<file path="config.mk">
export PLATFORM = asap7
export DESIGN_NAME = branch_predictor_btb
export DESIGN_NICKNAME = d
export VERILOG_FILES = /design/src/rtl/bp_pkg.sv /design/src/rtl/bp_sat_counter.sv /design/src/rtl/branch_predictor_btb.sv
export SDC_FILE = /design/constraint.sdc
export NUM_CORES = 1
export LEC_CHECK = 0
export BUFFER_PORTS_ARGS = -buffer_cell BUFx2_ASAP7_75t_R
export CELL_PAD_IN_SITES_DETAIL_PLACEMENT = 1
export CELL_PAD_IN_SITES_GLOBAL_PLACEMENT = 2
export CORE_MARGIN = 1
export CORE_UTILIZATION = 47
export CORNER = BC
export DETAILED_ROUTE_END_ITERATION = 6
export MAX_ROUTING_LAYER = M5
export PLACE_DENSITY = 0.91
export SYNTH_ARGS = -nofsm -noshare
export SYNTH_HDL_FRONTEND = slang
export SYNTH_SLANG_ARGS = --single-unit
</file>
<file path="constraint.sdc">
# times in ps, capacitances in fF
create_clock -name clk -period 860 [get_ports clk]
set_input_delay 43 -clock clk [delete_from_list [all_inputs] [get_ports clk]]
set_output_delay 43 -clock clk [all_outputs]
set_load 0.5 [all_outputs]
</file>
<file path="src/rtl/bp_pkg.sv">
// Shared constants, in-flight prediction record and counter seed values for the BTB predictor.
// Record PC fields are sized for the widest supported PC (32 bits); narrower PCs use the low bits.
package bp_pkg;
   localparam int BP_PC_W        = 8;
   localparam int BP_ENTRIES     = 16;
   localparam int BP_CTR_W       = 2;
   localparam int BP_RESOLVE_LAT = 2;
   localparam int BP_CNT_W       = 16;
   localparam int BP_PC_MAX      = 32;

   typedef logic [BP_PC_MAX-1:0] bp_pc_t;

   typedef struct packed {
      logic   vld;
      bp_pc_t pc;
      logic   pred_taken;
      bp_pc_t pred_target;
   } bp_rec_t;

   // Weakly not-taken: just below the taken threshold.
   function automatic int ctr_reset_val(input int ctr_w);
      return (1 << (ctr_w - 1)) - 1;
   endfunction

   // Weakly taken: a freshly allocated entry starts at the taken threshold.
   function automatic int ctr_alloc_val(input int ctr_w);
      return 1 << (ctr_w - 1);
   endfunction
endpackage

</file>
<file path="src/rtl/bp_sat_counter.sv">
// Next-value logic for a saturating up/down direction counter; load takes priority.
// Purely combinational, shared by the table update path.
module bp_sat_counter #(
   parameter int CTR_W = 2
) (
   input  logic [CTR_W-1:0] cnt_i,
   input  logic             inc_i,
   input  logic             dec_i,
   input  logic             load_i,
   input  logic [CTR_W-1:0] load_val_i,
   output logic [CTR_W-1:0] cnt_o
);
   localparam logic [CTR_W-1:0] CNT_MAX = '1;

   always_comb begin
      cnt_o = cnt_i;
      if (load_i) begin
         cnt_o = load_val_i;
      end else if (inc_i && cnt_i != CNT_MAX) begin
         cnt_o = cnt_i + CTR_W'(1);
      end else if (dec_i && cnt_i != '0) begin
         cnt_o = cnt_i - CTR_W'(1);
      end
   end
endmodule

</file>
<file path="src/rtl/branch_predictor_btb.sv">
// Direct-mapped BTB + bimodal predictor: zero-latency lookup, RESOLVE_LAT-deep record pipe held by stall,
// registered one-cycle mispredict pulse with redirect PC, saturating branch/mispredict counters.
module branch_predictor_btb
   import bp_pkg::*;
#(
   parameter int PC_W        = BP_PC_W,
   parameter int ENTRIES     = BP_ENTRIES,
   parameter int CTR_W       = BP_CTR_W,
   parameter int RESOLVE_LAT = BP_RESOLVE_LAT,
   parameter int CNT_W       = BP_CNT_W
) (
   input  logic            clk,
   input  logic            reset,
   input  logic            lookup_valid,
   input  logic [PC_W-1:0] lookup_pc,
   input  logic            stall,
   input  logic            flush,
   input  logic            resolve_valid,
   input  logic            resolve_taken,
   input  logic [PC_W-1:0] resolve_target,
   output logic            predict_taken,
   output logic [PC_W-1:0] predict_target,
   output logic            btb_hit,
   output logic            flush_out,
   output logic [PC_W-1:0] redirect_pc,
   output logic [CNT_W-1:0] branch_count,
   output logic [CNT_W-1:0] mispredict_count
);
   localparam int IDX_W = $clog2(ENTRIES);
   localparam int TAG_W = PC_W - IDX_W;
   localparam logic [CTR_W-1:0] CTR_RST   = CTR_W'(ctr_reset_val(CTR_W));
   localparam logic [CTR_W-1:0] CTR_ALLOC = CTR_W'(ctr_alloc_val(CTR_W));
   localparam logic [CNT_W-1:0] CNT_MAX   = '1;

   logic [ENTRIES-1:0] vld_q;
   logic [TAG_W-1:0]   tag_q [ENTRIES];
   logic [PC_W-1:0]    tgt_q [ENTRIES];
   logic [CTR_W-1:0]   ctr_q [ENTRIES];
   bp_rec_t            rec_q [RESOLVE_LAT];
   logic               flush_q;
   logic [PC_W-1:0]    redirect_q;
   logic [CNT_W-1:0]   br_cnt_q, mis_cnt_q;

   logic [IDX_W-1:0] lk_idx, r_idx;
   logic [TAG_W-1:0] lk_tag, r_tag;
   logic [PC_W-1:0]  t_pc, t_tgt;
   logic             t_vld, t_pt, fire, act_taken, mis, upd, r_hit, ctr_wr;
   logic [CTR_W-1:0] ctr_nxt;
   bp_rec_t          rec_in;

   assign lk_idx         = lookup_pc[IDX_W-1:0];
   assign lk_tag         = lookup_pc[PC_W-1:IDX_W];
   assign btb_hit        = lookup_valid && vld_q[lk_idx] && (tag_q[lk_idx] == lk_tag);
   assign predict_taken  = btb_hit && ctr_q[lk_idx][CTR_W-1];
   assign predict_target = predict_taken ? tgt_q[lk_idx] : lookup_pc + PC_W'(1);

   always_comb begin
      rec_in             = '0;
      rec_in.vld         = lookup_valid;
      rec_in.pc          = bp_pc_t'(lookup_pc);
      rec_in.pred_taken  = predict_taken;
      rec_in.pred_target = bp_pc_t'(predict_target);
   end

   assign t_vld = rec_q[RESOLVE_LAT-1].vld;
   assign t_pt  = rec_q[RESOLVE_LAT-1].pred_taken;
   assign t_pc  = rec_q[RESOLVE_LAT-1].pc[PC_W-1:0];
   assign t_tgt = rec_q[RESOLVE_LAT-1].pred_target[PC_W-1:0];

   // A missing resolve counts as "not taken", so a taken prediction with no branch still mispredicts.
   assign fire      = !stall && t_vld;
   assign act_taken = resolve_valid && resolve_taken;
   assign mis       = fire && ((t_pt != act_taken) || (act_taken && t_tgt != resolve_target));
   assign upd       = fire && resolve_valid;

   assign r_idx  = t_pc[IDX_W-1:0];
   assign r_tag  = t_pc[PC_W-1:IDX_W];
   assign r_hit  = vld_q[r_idx] && (tag_q[r_idx] == r_tag);
   assign ctr_wr = upd && (r_hit || resolve_taken);

   bp_sat_counter #(.CTR_W(CTR_W)) u_ctr (
      .cnt_i      (ctr_q[r_idx]),
      .inc_i      (resolve_taken),
      .dec_i      (!resolve_taken),
      .load_i     (!r_hit),
      .load_val_i (CTR_ALLOC),
      .cnt_o      (ctr_nxt)
   );

   always_ff @(posedge clk or negedge reset) begin
      if (!reset) begin
         vld_q      <= '0;
         flush_q    <= 1'b0;
         redirect_q <= '0;
         br_cnt_q   <= '0;
         mis_cnt_q  <= '0;
         for (int i = 0; i < ENTRIES; i++) begin
            tag_q[i] <= '0;
            tgt_q[i] <= '0;
            ctr_q[i] <= CTR_RST;
         end
         for (int i = 0; i < RESOLVE_LAT; i++) rec_q[i] <= '0;
      end else begin
         if (flush || flush_q) begin
            for (int i = 0; i < RESOLVE_LAT; i++) rec_q[i].vld <= 1'b0;
         end else if (!stall) begin
            rec_q[0] <= rec_in;
            for (int i = 1; i < RESOLVE_LAT; i++) rec_q[i] <= rec_q[i-1];
         end
         flush_q <= mis;
         if (mis) redirect_q <= act_taken ? resolve_target : t_pc + PC_W'(1);
         if (upd && br_cnt_q != CNT_MAX) br_cnt_q <= br_cnt_q + CNT_W'(1);
         if (mis && mis_cnt_q != CNT_MAX) mis_cnt_q <= mis_cnt_q + CNT_W'(1);
         if (ctr_wr) begin
            vld_q[r_idx] <= 1'b1;
            tag_q[r_idx] <= r_tag;
            ctr_q[r_idx] <= ctr_nxt;
            if (resolve_taken) tgt_q[r_idx] <= resolve_target;
         end
      end
   end

   assign flush_out        = flush_q;
   assign redirect_pc      = redirect_q;
   assign branch_count     = br_cnt_q;
   assign mispredict_count = mis_cnt_q;
endmodule

</file>
**Word-level counts from Yosys, hierarchy flattened**

Cells that the tools add are included.

- $add $sub $neg: 6
- Magnitude comparators: 6
- Equality and inequality tests: 8
- Muxes and demuxes: 38
- Bitwise logic cells: 5
- Reduce and logical (&&, ||, !) cells: 24

Operators by type and width:

| kind | number |
|---|---|
| $mux 132 | 1 |
| $bwmux 128 | 1 |
| $bwmux 64 | 1 |
| $mux 8 | 5 |
| $add 16x1->16 const B | 2 |
| $bmux 4 s4 | 2 |
| $bmux 8 s4 | 1 |
| $bwmux 32 | 1 |
| $demux 8 s4 | 1 |
| $ne 16x16->1 const B | 2 |
| $mux 4 | 5 |
| $add 8x1->8 const B | 2 |
| $bmux 2 s4 | 2 |
| $demux 4 s4 | 1 |
| $logic_and 1x1->1 | 16 |
| $mux 2 | 8 |
| $or 16x16->16 | 1 |
| $ge 5x5->1 const B | 2 |
| $lt 4x5->1 const B | 2 |
| $not 4->5 | 2 |
| $bmux 1 s4 | 2 |
| $demux 2 s4 | 1 |
| $eq 4x4->1 | 2 |
| $ne 8x8->1 | 1 |
| other kinds (14) | 23 |

- Register bits after elaboration: 317
- Input bits: 23
- Output and inout bits: 51
- Logic and storage cells: 148

**Depth between registers and ports, before layout**

Gate-level depths: netlist of run 1.

- Word-level depth: 10
- Mapped depth: 14
- Gate-level depth less buffers: 11

**Modules after synthesis**

From an unflattened synthesis of run 1, not the netlist that was laid out.

- Cell total of the unflattened synthesis: 1,958
- Area, all modules: 266.727 um^2

By module, submodules not included:

| module | times used | cells an instance | area each (um^2) | sequential area each (um^2) |
|---|---|---|---|---|
| branch_predictor_btb | 1 | 1,946 | 265.677 | 120.168 |
| bp_sat_counter | 1 | 12 | 1.050 | 0.000 |

**Worst setup path before layout of run 1**

Ideal clock, no wire load.

- Path kind: input port to output port
- From: in lookup_pc[0]
- To: out predict_target[3]
- Data arrival time: 269.0 ps
- Required time: 817.0 ps
- Slack: 548.0 ps
- Stages: 11
- Buffers on the path: 3
- Cell sequence: BUFx6f -> BUFx2 -> OA211x2 -> OA33x2 -> NAND2x1 -> XNOR2x2 -> OR5x1 -> BUFx6f -> OA21x2 -> AO21x1 -> AO21x1

- Longest elaborated chain between the ends: 8
- Elaborated cells between the ends (all ways): 18
- Classes of those cells: add/sub (1); eq/ne (1); mux (12); bitwise (1); reduce/logical (3)

Ends and longest elaborated chain:

| element | RTL line | text |
|---|---|---|
| start: declaration | branch_predictor_btb.sv:15 | `input logic [PC_W-1:0] lookup_pc,` |
| $not 4->5 (not written as such) | branch_predictor_btb.sv:53, branch_predictor_btb.sv:54, branch_predictor_btb.sv:55 |  |
| $bmux 4 s4 | branch_predictor_btb.sv:53 | `assign btb_hit = lookup_valid && vld_q[lk_idx] && (tag_q[lk_idx] == lk_tag);` |
| $mux 4 (not written as such) (2 in series) | branch_predictor_btb.sv:53 |  |
| $eq 4x4->1 | branch_predictor_btb.sv:53 |  |
| $logic_and 1x1->1 | branch_predictor_btb.sv:53 |  |
| $logic_and 1x1->1 | branch_predictor_btb.sv:54 | `assign predict_taken = btb_hit && ctr_q[lk_idx][CTR_W-1];` |
| $mux 8 (*) | branch_predictor_btb.sv:55 | `assign predict_target = predict_taken ? tgt_q[lk_idx] : lookup_pc + PC_W'(1);` |
| end: declaration | branch_predictor_btb.sv:22 | `output logic [PC_W-1:0] predict_target,` |

Mark *: on every way between the ends. The rest lies on a longest branch, timed or not. The select of a mux whose other input is x is not followed.

**Final worst setup path of run 1**

- From: reg rec_q, in the netlist r_idx[0]
- To: reg tag_q[53] (netlist bit)

- Longest elaborated chain between the ends: 8
- Elaborated cells between the ends (all ways): 16
- Classes of those cells: order compare (2); eq/ne (1); mux (8); bitwise (1); reduce/logical (4)

Ends and longest elaborated chain:

| element | RTL line | text |
|---|---|---|
| start: declaration | branch_predictor_btb.sv:39 | `bp_rec_t rec_q [RESOLVE_LAT];` |
| $not 4->5 (not written as such) | branch_predictor_btb.sv:78, branch_predictor_btb.sv:116 |  |
| $bmux 4 s4 | branch_predictor_btb.sv:78 | `assign r_hit = vld_q[r_idx] && (tag_q[r_idx] == r_tag);` |
| $mux 4 (not written as such) (2 in series) | branch_predictor_btb.sv:78 |  |
| $eq 4x4->1 | branch_predictor_btb.sv:78 |  |
| $logic_and 1x1->1 | branch_predictor_btb.sv:78 |  |
| $logic_or 1x1->1 | branch_predictor_btb.sv:79 | `assign ctr_wr = upd && (r_hit \|\| resolve_taken);` |
| $logic_and 1x1->1 | branch_predictor_btb.sv:79 |  |
| end signal: indexed assignment | branch_predictor_btb.sv:116 | `tag_q[r_idx] <= r_tag;` |
| end: declaration | branch_predictor_btb.sv:36 | `logic [TAG_W-1:0] tag_q [ENTRIES];` |

Parallel ways exist; a longest one is shown, timed or not. The select of a mux whose other input is x is not followed.
A chain may end at the register's enable or synchronous reset.

==> flow_summary.toml, run 1 <==
[outcome]
status = "complete, no violations"

[detailed_routing]
routed_wl_um = 6840
initialDrtViolationCount = 554
wire_per_inst_um = 2.86
vias = 19300
drc = 0
antenna_left = 0
via_per_inst = 8.07
dr.pass1.iters = 5

[place]
hpwl_um = 4620
io_buffers = 73
place_area_um2 = 282
place_congestion = 0.651
dp.cells = 2347

[timing]
setup_viol = 0
setup_tns_ps = 0
finClkSkew_ps = 8.87
maxSlewViolCount = 0
fin_crit_sh_pct = 68.0
finalCriticalPeriod_ps = 584
slew-limit-headroom_pct = 14.9
clock.fmax_mhz = 1710
worst_pin_slew_ps = 272
hold_viol_final = 0
grt_setup_unrepaired = "false"

[clock_tree]
cts_max_level = 1
cts_tree = "built"
clk_pin_slew_worst_paths_ps = 16
clockRootBuffer = "BUFx8"
cts_inserted_buffers = 19
cts-resized-gates = 0
postCtsSetupBuffers = 0
clock-sinks = 317
clkLatencyLatePin_ps = 73
max-clock-path-buffers = 3

[job]
drv_cap = 0

[synth]
synth_flop_cell = "DFFASRHQNx1"
syn_avg_cell_area_um2 = 0.140
yosysWarnings = 1
synth_seq_cells = 317
synthDominantCellAreaShare_pct = 44.4
synth_area_leader_cell = "DFFASRHQNx1"
syn_area_um2 = 270
ys_seq_area_share_pct = 44.4
syn_inst = 1927
ys_top_cells_by_area = "DFFASRHQNx1 44%, NAND2x1 6.5%, OA211x2 6.3%, AO21x1 5.7%, NOR2x1 4.5%"
async_flop_share_pct = 100
ys_types = 43

[cells_and_area]
finish.utilization_pct = 51.2
layoutNonFillerInstCount = 2393
final_area_um2 = 291
area_growth_pct = 7.66
final_net_count = 2229
drive_above_1_share_pct = 21.2
diodes = 0
most-common-layout-cells = "317 x DFFASRHQNx1, 317 x TIEHIx1, 202 x NAND2x1"

[pwr]
power_mw = 1.46
power.density_mw_per_mm2 = 5010
ir_drop_uv = 1810
total_leakage_power_nw = 162

[global_route]
grt_pass1_wl_um = 10200
grt_overflow_total = 0
grt_max_degree = 123
grt_pass1_vias = 17300
track_usage_pct = 15.6

[worst_setup_path]
cp_max_fo = 58
r2r_start = "r_idx[0]"
endpoint_kind = "flop"
regToRegSetupSlack_ps = 276
path_class = "reg2reg"
r2r-end = "tag_q[53]"
endpoint = "tag_q[53]"
crit_required_ps = 914
critPathLaunch = "r_idx[0]"
arrival_ps = 638
r2r_cells = 10
cp-start-kind = "flop"

[die]
coreArea_um2 = 568
rows = 88
die_w_um = 26.0
io_pins = 74
initial_utilization_pct = 47.6
die_y_um = 26.0
die-area_um2 = 675

[min_path]
hp-class = "in2async"
how the worst min path moves through the flow:
stage / slack, ps / endpoint / startpoint / cells after the start
2_1_floorplan: 17 / ctr_q[0] / reset / 0
3_3_place_gp: 38 / vld_q[8] / vld_q[8] / 1
3_5_place_dp: 38 / vld_q[14] / vld_q[14] / 1
4_1_cts: 0.4 / rec_q[131] / lookup_valid / 4
5_1_grt: 0.7 / tag_q[55] / reset / 4
6_report: 3 / tag_q[55] / reset / 4
where the power goes:
part | total [mW] | switching (mW) | internal (mW) | leakage, nW
combinational | 0.389 | 0.203 | 0.187 | 116
clock | 0.421 | 0.210 | 0.212 | 6.79
sequential | 0.647 | 0.0761 | 0.570 | 39.6
total | 1.46 | 0.488 | 0.969 | 162
registers in the layout, indices dropped and copies added, names as in the netlist:
register	flops
tag_q	64
tgt_q	128
t_pt	1
rec_q	26
r_tag	4
mispredict_count	16
ctr_q	32
flush_out	1
r_idx	4
vld_q	16
t_vld	1
branch_count	16
redirect_pc	8
per-layer routing:
metal	vias to the layer above	wire [µm]	part of all wire, %	GRT usage (%)
M5	0	100	1.5	1.43
M6	0	0	0	-
M7	-	0	0	-
M2	11300	2650	39	30.5
M3	1210	3320	49	24.1
M4	78	758	11	2.53
M1	6752	-	-	-
cell usage after synthesis (5+ instances only):
cell,number
DFFASRHQNx1,317
NAND2x1,202
INVx1,190
AO21x1,177
OA211x2,146
NOR2x1,140
BUFx2,128
AOI21x1,102
AND3x1,90
OR3x1,75
AND4x1,58
AND2x2,54
OA21x2,52
XNOR2x2,34
OAI21x1,32
BUFx6f,16
OR2x2,14
OR4x1,11
OR5x1,11
NAND3x2,9
NAND2x2,8
BUFx3,7
AO32x1,6
NAND3x1,6
BUFx12f,5
kinds of logic (layout without fill, tap and decap cells):
| group | Yosys count | after routing | synth area share (%) |
|---|---|---|---|
| buffers and inverters | 353 | 327 | 8.33 |
| adder cells (fa/ha/maj) | 2 | 2 | 0.0971 |
| other | 1 | 317 | 0.0162 |
| XOR/XNOR | 37 | 37 | 2.19 |
| AND/OR/NAND/NOR | 680 | 680 | 23.6 |
| AO/OA/AOI/OAI | 537 | 537 | 21.4 |
| flip-flops | 317 | 317 | 44.4 |
stage by stage:
step | hold slack [ps] | setup slack [ps]
after floorplan | 17.2 | 548
after global placement | 37.7 | 307
after detailed placement | 38.2 | 295
after CTS | 0.384 | 292
after global routing | 0.740 | 246
final | 2.55 | 276
area by class of cell:
cell class	count	area (µm²)
clock buffer	25	6.36
clock inverter	7	0.919
fill	3750	277
inverter	194	8.59
multi-input combinational	1256	128
sequential	317	120
tap	176	5.13
tie	317	13.9
timing repair buffer	101	8.40
critical path, stage by stage (launching register included):
cell         delay [ps]
DFFASRHQNx1         105
INVx2                64
OA211x2              56
OR3x1                21
OA211x2              28
OR3x1                22
AOI211x1             19
AO21x2               85
BUFx6f               44
NAND2x1              43
AOI21x1              16
repair_timing:
action,CTS,global route
endpoints found under the setup margin,0,0
hold endpoints to repair,27,10
hold buffers,9,3
Note: power is estimated with default switching activity, not from simulation.
==> inputs of run 2 (changes only) <==
Settings changed: CORE_UTILIZATION 47 to 39, PLACE_DENSITY 0.91 to 0.82.
Clock period 860 ps to 470 ps, I/O delays scaled along.
==> run 2 against run 1 <==
  * Wire length is 7.3% higher
  * Via count is 2.2% higher
  * Combinational power increased by 98%
  * Global-route usage down 1.6 points
  * Critical path depth up 1
  * Die area grew 19%
  * First-iteration DRC count fell by 0.90%
  * Largest cell class unchanged
==> flow_summary.toml, run 2 (synthesis gave the netlist of run 1 again) <==
[cells_and_area]
nFillCells = 4300
final_area_um2 = 297
reg_top3 = "tgt_q (128), tag_q (64), ctr_q (32)"
drive_above_1_share_pct = 22.9
diodes = 0
finish.utilization_pct = 43.2
final_net_count = 2274
regMostFlops = "tgt_q"
most-common-layout-cells = "317 x DFFASRHQNx1, 317 x TIEHIx1, 202 x NAND2x1"
area_growth_pct = 10.0
largest_register_ffs = 128

[min_path]
hp-class = "in2async"

[worst_setup_path]
arrival_ps = 481
cp_max_fo = 31
crit_required_ps = 532
endpoint_kind = "flop"
cp-start-kind = "flop"
r2r_cells = 11
path_class = "reg2reg"

[global_route]
grt_pass1_vias = 17400
grt_max_degree = 112
grt_pass1_wl_um = 10700
grt_overflow_total = 0
track_usage_pct = 14.0

[place]
hpwl_um = 5030
place_congestion = 0.657
io_buffers = 73
place_area_um2 = 287
dpl_worst_slack_ps = 72.8

[timing]
grt_setup_unrepaired = "false"
slew-limit-headroom_pct = 33.5
fin_crit_sh_pct = 89.2
worst_pin_slew_ps = 213
finClkSkew_ps = 8.24
hold_viol_final = 0
clock.fmax_mhz = 2390
layout_setup_ws_ps = 50.8
setup_viol = 0
finalCriticalPeriod_ps = 419
setup_tns_ps = 0
maxSlewViolCount = 0

[die]
die_y_um = 28.3
initial_utilization_pct = 39.3
die-area_um2 = 803
rows = 97
coreArea_um2 = 689
io_pins = 74
die_w_um = 28.3

[detailed_routing]
drc = 0
initialDrtViolationCount = 549
antenna_left = 0
via_per_inst = 7.88
wire_per_inst_um = 2.93
vias = 19700
routed_wl_um = 7340
dr.pass1.iters = 7

[clock_tree]
clock-sinks = 317
cts_tree = "built"
cts_max_level = 1
cts-resized-gates = 0
max-clock-path-buffers = 3
clkLatencyLatePin_ps = 71
cts_inserted_buffers = 19
clockRootBuffer = "BUFx8"
clk_pin_slew_worst_paths_ps = 19

[pwr]
power.switching_mw = 0.907
p_int_mw = 1.82
power_frac_comb_pct = 28.2
ir_drop_uv = 4130
power.density_mw_per_mm2 = 9170
pwr-share-seq_pct = 42.2
p_clk_share_pct = 29.6
total_leakage_power_nw = 165
power_switching_share_pct = 33.3

[job]
drv_cap = 0

[outcome]
status = "complete, no violations"
## run 2: worst paths after layout
path	from	end	slack, ps
setup / recovery	r_idx[1]	ctr_q[20]	51
hold / removal	reset	rec_q[73]	2
setup reg to reg	r_idx[1]	ctr_q[20]	51
hold reg to reg	vld_q[8]	vld_q[8]	39
max in group asynchronous	reset	ctr_q[24]	375
min in group clk	lookup_pc[6]	rec_q[105]	4
## run 2: layout make-up
cell class	instances	area [µm²]	share of cell area, %
Multi-Input combinational cell	1256	128	42.9
Sequential cell	317	120	40.4
Tie cell	317	13.9	4.66
Timing Repair Buffer	146	12.3	4.12
Inverter	194	8.59	2.89
Tap cell	243	7.09	2.38
Clock buffer	27	6.93	2.33
Clock inverter	7	0.919	0.309
## run 2: timing repair
action	in CTS	in global routing
setup buffers	0	0
hold endpoints to repair	246	30
hold buffers	32	1
## run 2: through the flow
stage          hold WS, ps  power [mW]  std cells
6_report              2.26        2.73       2507
5_1_grt              0.223        2.80       2507
4_1_cts              0.181        2.73       2505
3_5_place_dp          26.6        1.93       2439
3_3_place_gp          26.7        1.92       2439
2_1_floorplan        -2.29        1.79       2243
## run 2: routing by layer
layer	vias up	wire length (µm)	track usage, %
M1	6842	-	-
M2	11700	2950	27.6
M3	1166	3590	21.8
M4	87	692	1.88
M5	0	101	1.20
M6	0	0	-
M7	-	0	-
## run 2: power by group through the flow
stage	clock network (mW)	registers, mW	logic, mW
detailed placement	0	1.17	0.753
global route	0.846	1.16	0.800
CTS	0.816	1.15	0.763
global placement	0	1.17	0.747
finish	0.807	1.15	0.769
floorplan	0	1.15	0.639
## run 2: worst max-delay path: stages (launching register included)
cell	delay, ps
DFFASRHQNx1	97
BUFx3	37
NAND2x1	7
OA211x2	26
AO21x1	18
OAI21x1	10
XNOR2x2	27
AO32x1	28
AO21x2	51
BUFx6f	34
NAND3x2	37
OAI21x1	11
==> inputs of run 3 (changes only) <==
--- a/config.mk
+++ b/config.mk
@@ -10,9 +10,9 @@
 export CELL_PAD_IN_SITES_GLOBAL_PLACEMENT = 2
 export CORE_MARGIN = 1
-export CORE_UTILIZATION = 39
+export CORE_UTILIZATION = 25
 export CORNER = BC
 export DETAILED_ROUTE_END_ITERATION = 6
 export MAX_ROUTING_LAYER = M5
-export PLACE_DENSITY = 0.82
+export PLACE_DENSITY = 0.58
 export SYNTH_ARGS = -nofsm -noshare
 export SYNTH_HDL_FRONTEND = slang
==> constraint.sdc (replaced) <==
# times in ps, capacitances in fF
create_clock -name clk -period 470 [get_ports clk]
set_input_delay 70.5 -clock clk [delete_from_list [all_inputs] [get_ports clk]]
set_output_delay 70.5 -clock clk [all_outputs]
set_load 0.5 [all_outputs]
==> run 3 against run 2 <==
  * Wire length increased by 9.7%
  * Worst hold slack improved by 6.6 ps
  * Cell count is 2.2% higher
  * Sequential cell count did not move
  * Fmax shrank 7.9%
  * Global-route usage down 3.9 points
  * First-iteration DRC count fell by 5.6%
  * Die area is 52% higher
  * Setup slack got worse by 36 ps
  * Clock-buffer cell count is 6 higher
  * Clock skew rose by 2.1 ps
  * Register-to-register slack got worse by 5 ps
  * Highest routed layer unchanged
==> flow_summary.toml, run 3 (synthesis gave the netlist of run 1 again) <==
[outcome]
status = "complete, no violations"

[cells_and_area]
reg_top3 = "tgt_q (128), tag_q (64), ctr_q (32)"
final_area_um2 = 300
area_growth_pct = 11.0
largest_register_ffs = 128
diodes = 0
finish.utilization_pct = 28.0
drive_above_1_share_pct = 22.8
final_net_count = 2267
regMostFlops = "tgt_q"
most-common-layout-cells = "317 x DFFASRHQNx1, 317 x TIEHIx1, 202 x NAND2x1"

[clock_tree]
clockRootBuffer = "BUFx8"
cts_tree = "built"
clk_pin_slew_worst_paths_ps = 11
max-clock-path-buffers = 3
cts_max_level = 1
clock-sinks = 317
clkLatencyLatePin_ps = 76
cts_inserted_buffers = 21
postCtsSetupBuffers = 0

[timing]
finalCriticalPeriod_ps = 455
fin_crit_sh_pct = 96.9
maxSlewViolCount = 0
hold_viol_final = 0
setup_tns_ps = 0
clock.fmax_mhz = 2200
setup_viol = 0
grt_setup_unrepaired = "false"
worst_pin_slew_ps = 238
slew-limit-headroom_pct = 25.7
finClkSkew_ps = 10.4
whs_ps = 8.90

[global_route]
grt_pass1_wl_um = 11600
grt_pass1_vias = 17500
top_usage_layer = "M2"
use_m3_pct = 15.5
grt_overflow_total = 0
grtUsagem2_pct = 19.9
use_m4_pct = 1.32
track_usage_pct = 10.1
grt_max_degree = 89

[place]
place_congestion = 0.652
hpwl_um = 5620
place_area_um2 = 291
io_buffers = 73

[die]
die_y_um = 34.9
initial_utilization_pct = 25.2
die_w_um = 34.9
io_pins = 74
die-area_mm2 = 0.00122
rows = 121
coreArea_mm2 = 0.00107

[pwr]
total_leakage_power_nw = 167
power.density_mw_per_mm2 = 9420
ir_drop_uv = 4070

[worst_setup_path]
arrival_ps = 385
r2r-end = "tag_q[48]"
r2r_cells = 12
path_class = "in2out"
regToRegSetupSlack_ps = 46
endpoint_kind = "output port"
cp-start-kind = "primary input"
critPathLaunch = "lookup_pc[0]"
cp_max_fo = 21
crit_required_ps = 400
r2r_start = "r_idx[1]"

[detailed_routing]
vias = 19400
dr.pass1.iters = 4
antenna_left = 0
drc = 0
routed_wl_um = 8050
wire_per_inst_um = 3.14
via_per_inst = 7.56
initialDrtViolationCount = 518

[job]
drv_cap = 0

[min_path]
hp-class = "in2async"
==> run 3: worst max-delay path: stages <==
cell	delay, ps
BUFx4	25
BUFx3	36
OA211x2	41
OR5x1	33
AND4x1	16
AND3x1	17
OR3x1	44
NOR2x2	30
AOI211x1	21
AO21x1	20
BUFx2	14
==> run 3: stage by stage <==
stage | std cells | setup slack, ps | power (mW)
2_1_floorplan | 2243 | 103 | 1.79
6_report | 2562 | 14.6 | 2.83
5_1_grt | 2562 | 8.08 | 2.93
3_5_place_dp | 2523 | 12.0 | 1.95
3_3_place_gp | 2523 | 14.2 | 1.95
4_1_cts | 2562 | 11.6 | 2.85
==> run 3: area by class of cell <==
cell class                 instances  area (µm²)
inverter                         194        8.60
clock buffer                      33        8.27
timing repair buffer             137        11.8
tie                              317        13.9
multi-input combinational       1256         128
clock inverter                     5        1.02
tap                              303        8.84
sequential                       317         120
fill                            5598         772
==> run 3: metal layers <==
layer  wire (µm)  vias to the layer above
M4           423                       68
M5           116                        0
M3          3840                      719
M7             0                        -
M2          3670                    11700
M6             0                        0
M1             -                     6831
==> run 3: worst max path at each step <==
stage | endpoint | slack, ps | cells past startpoint
2_1_floorplan | predict_target[3] | 103 | 11
6_report | predict_target[3] | 15 | 11
3_5_place_dp | predict_target[3] | 12 | 11
4_1_cts | predict_target[3] | 12 | 11
3_3_place_gp | predict_target[3] | 14 | 11
5_1_grt | predict_target[3] | 8 | 11
==> run 3: power by group <==
part           internal [mW]  leakage (nW)  switching [mW]  total [mW]
Clock                  0.498          8.55           0.403       0.901
Sequential              1.04          39.6           0.106        1.15
Combinational          0.356           119           0.421       0.776
Total                   1.90           167           0.930        2.83
==> run 3: repair_timing <==
| item | in CTS | in global routing |
|---|---|---|
| hold buffers | 1 | 0 |
| gates resized for setup | 0 | 1 |
| endpoints found under the setup margin | 0 | 1 |
| endpoints found under the hold margin | 15 | 0 |
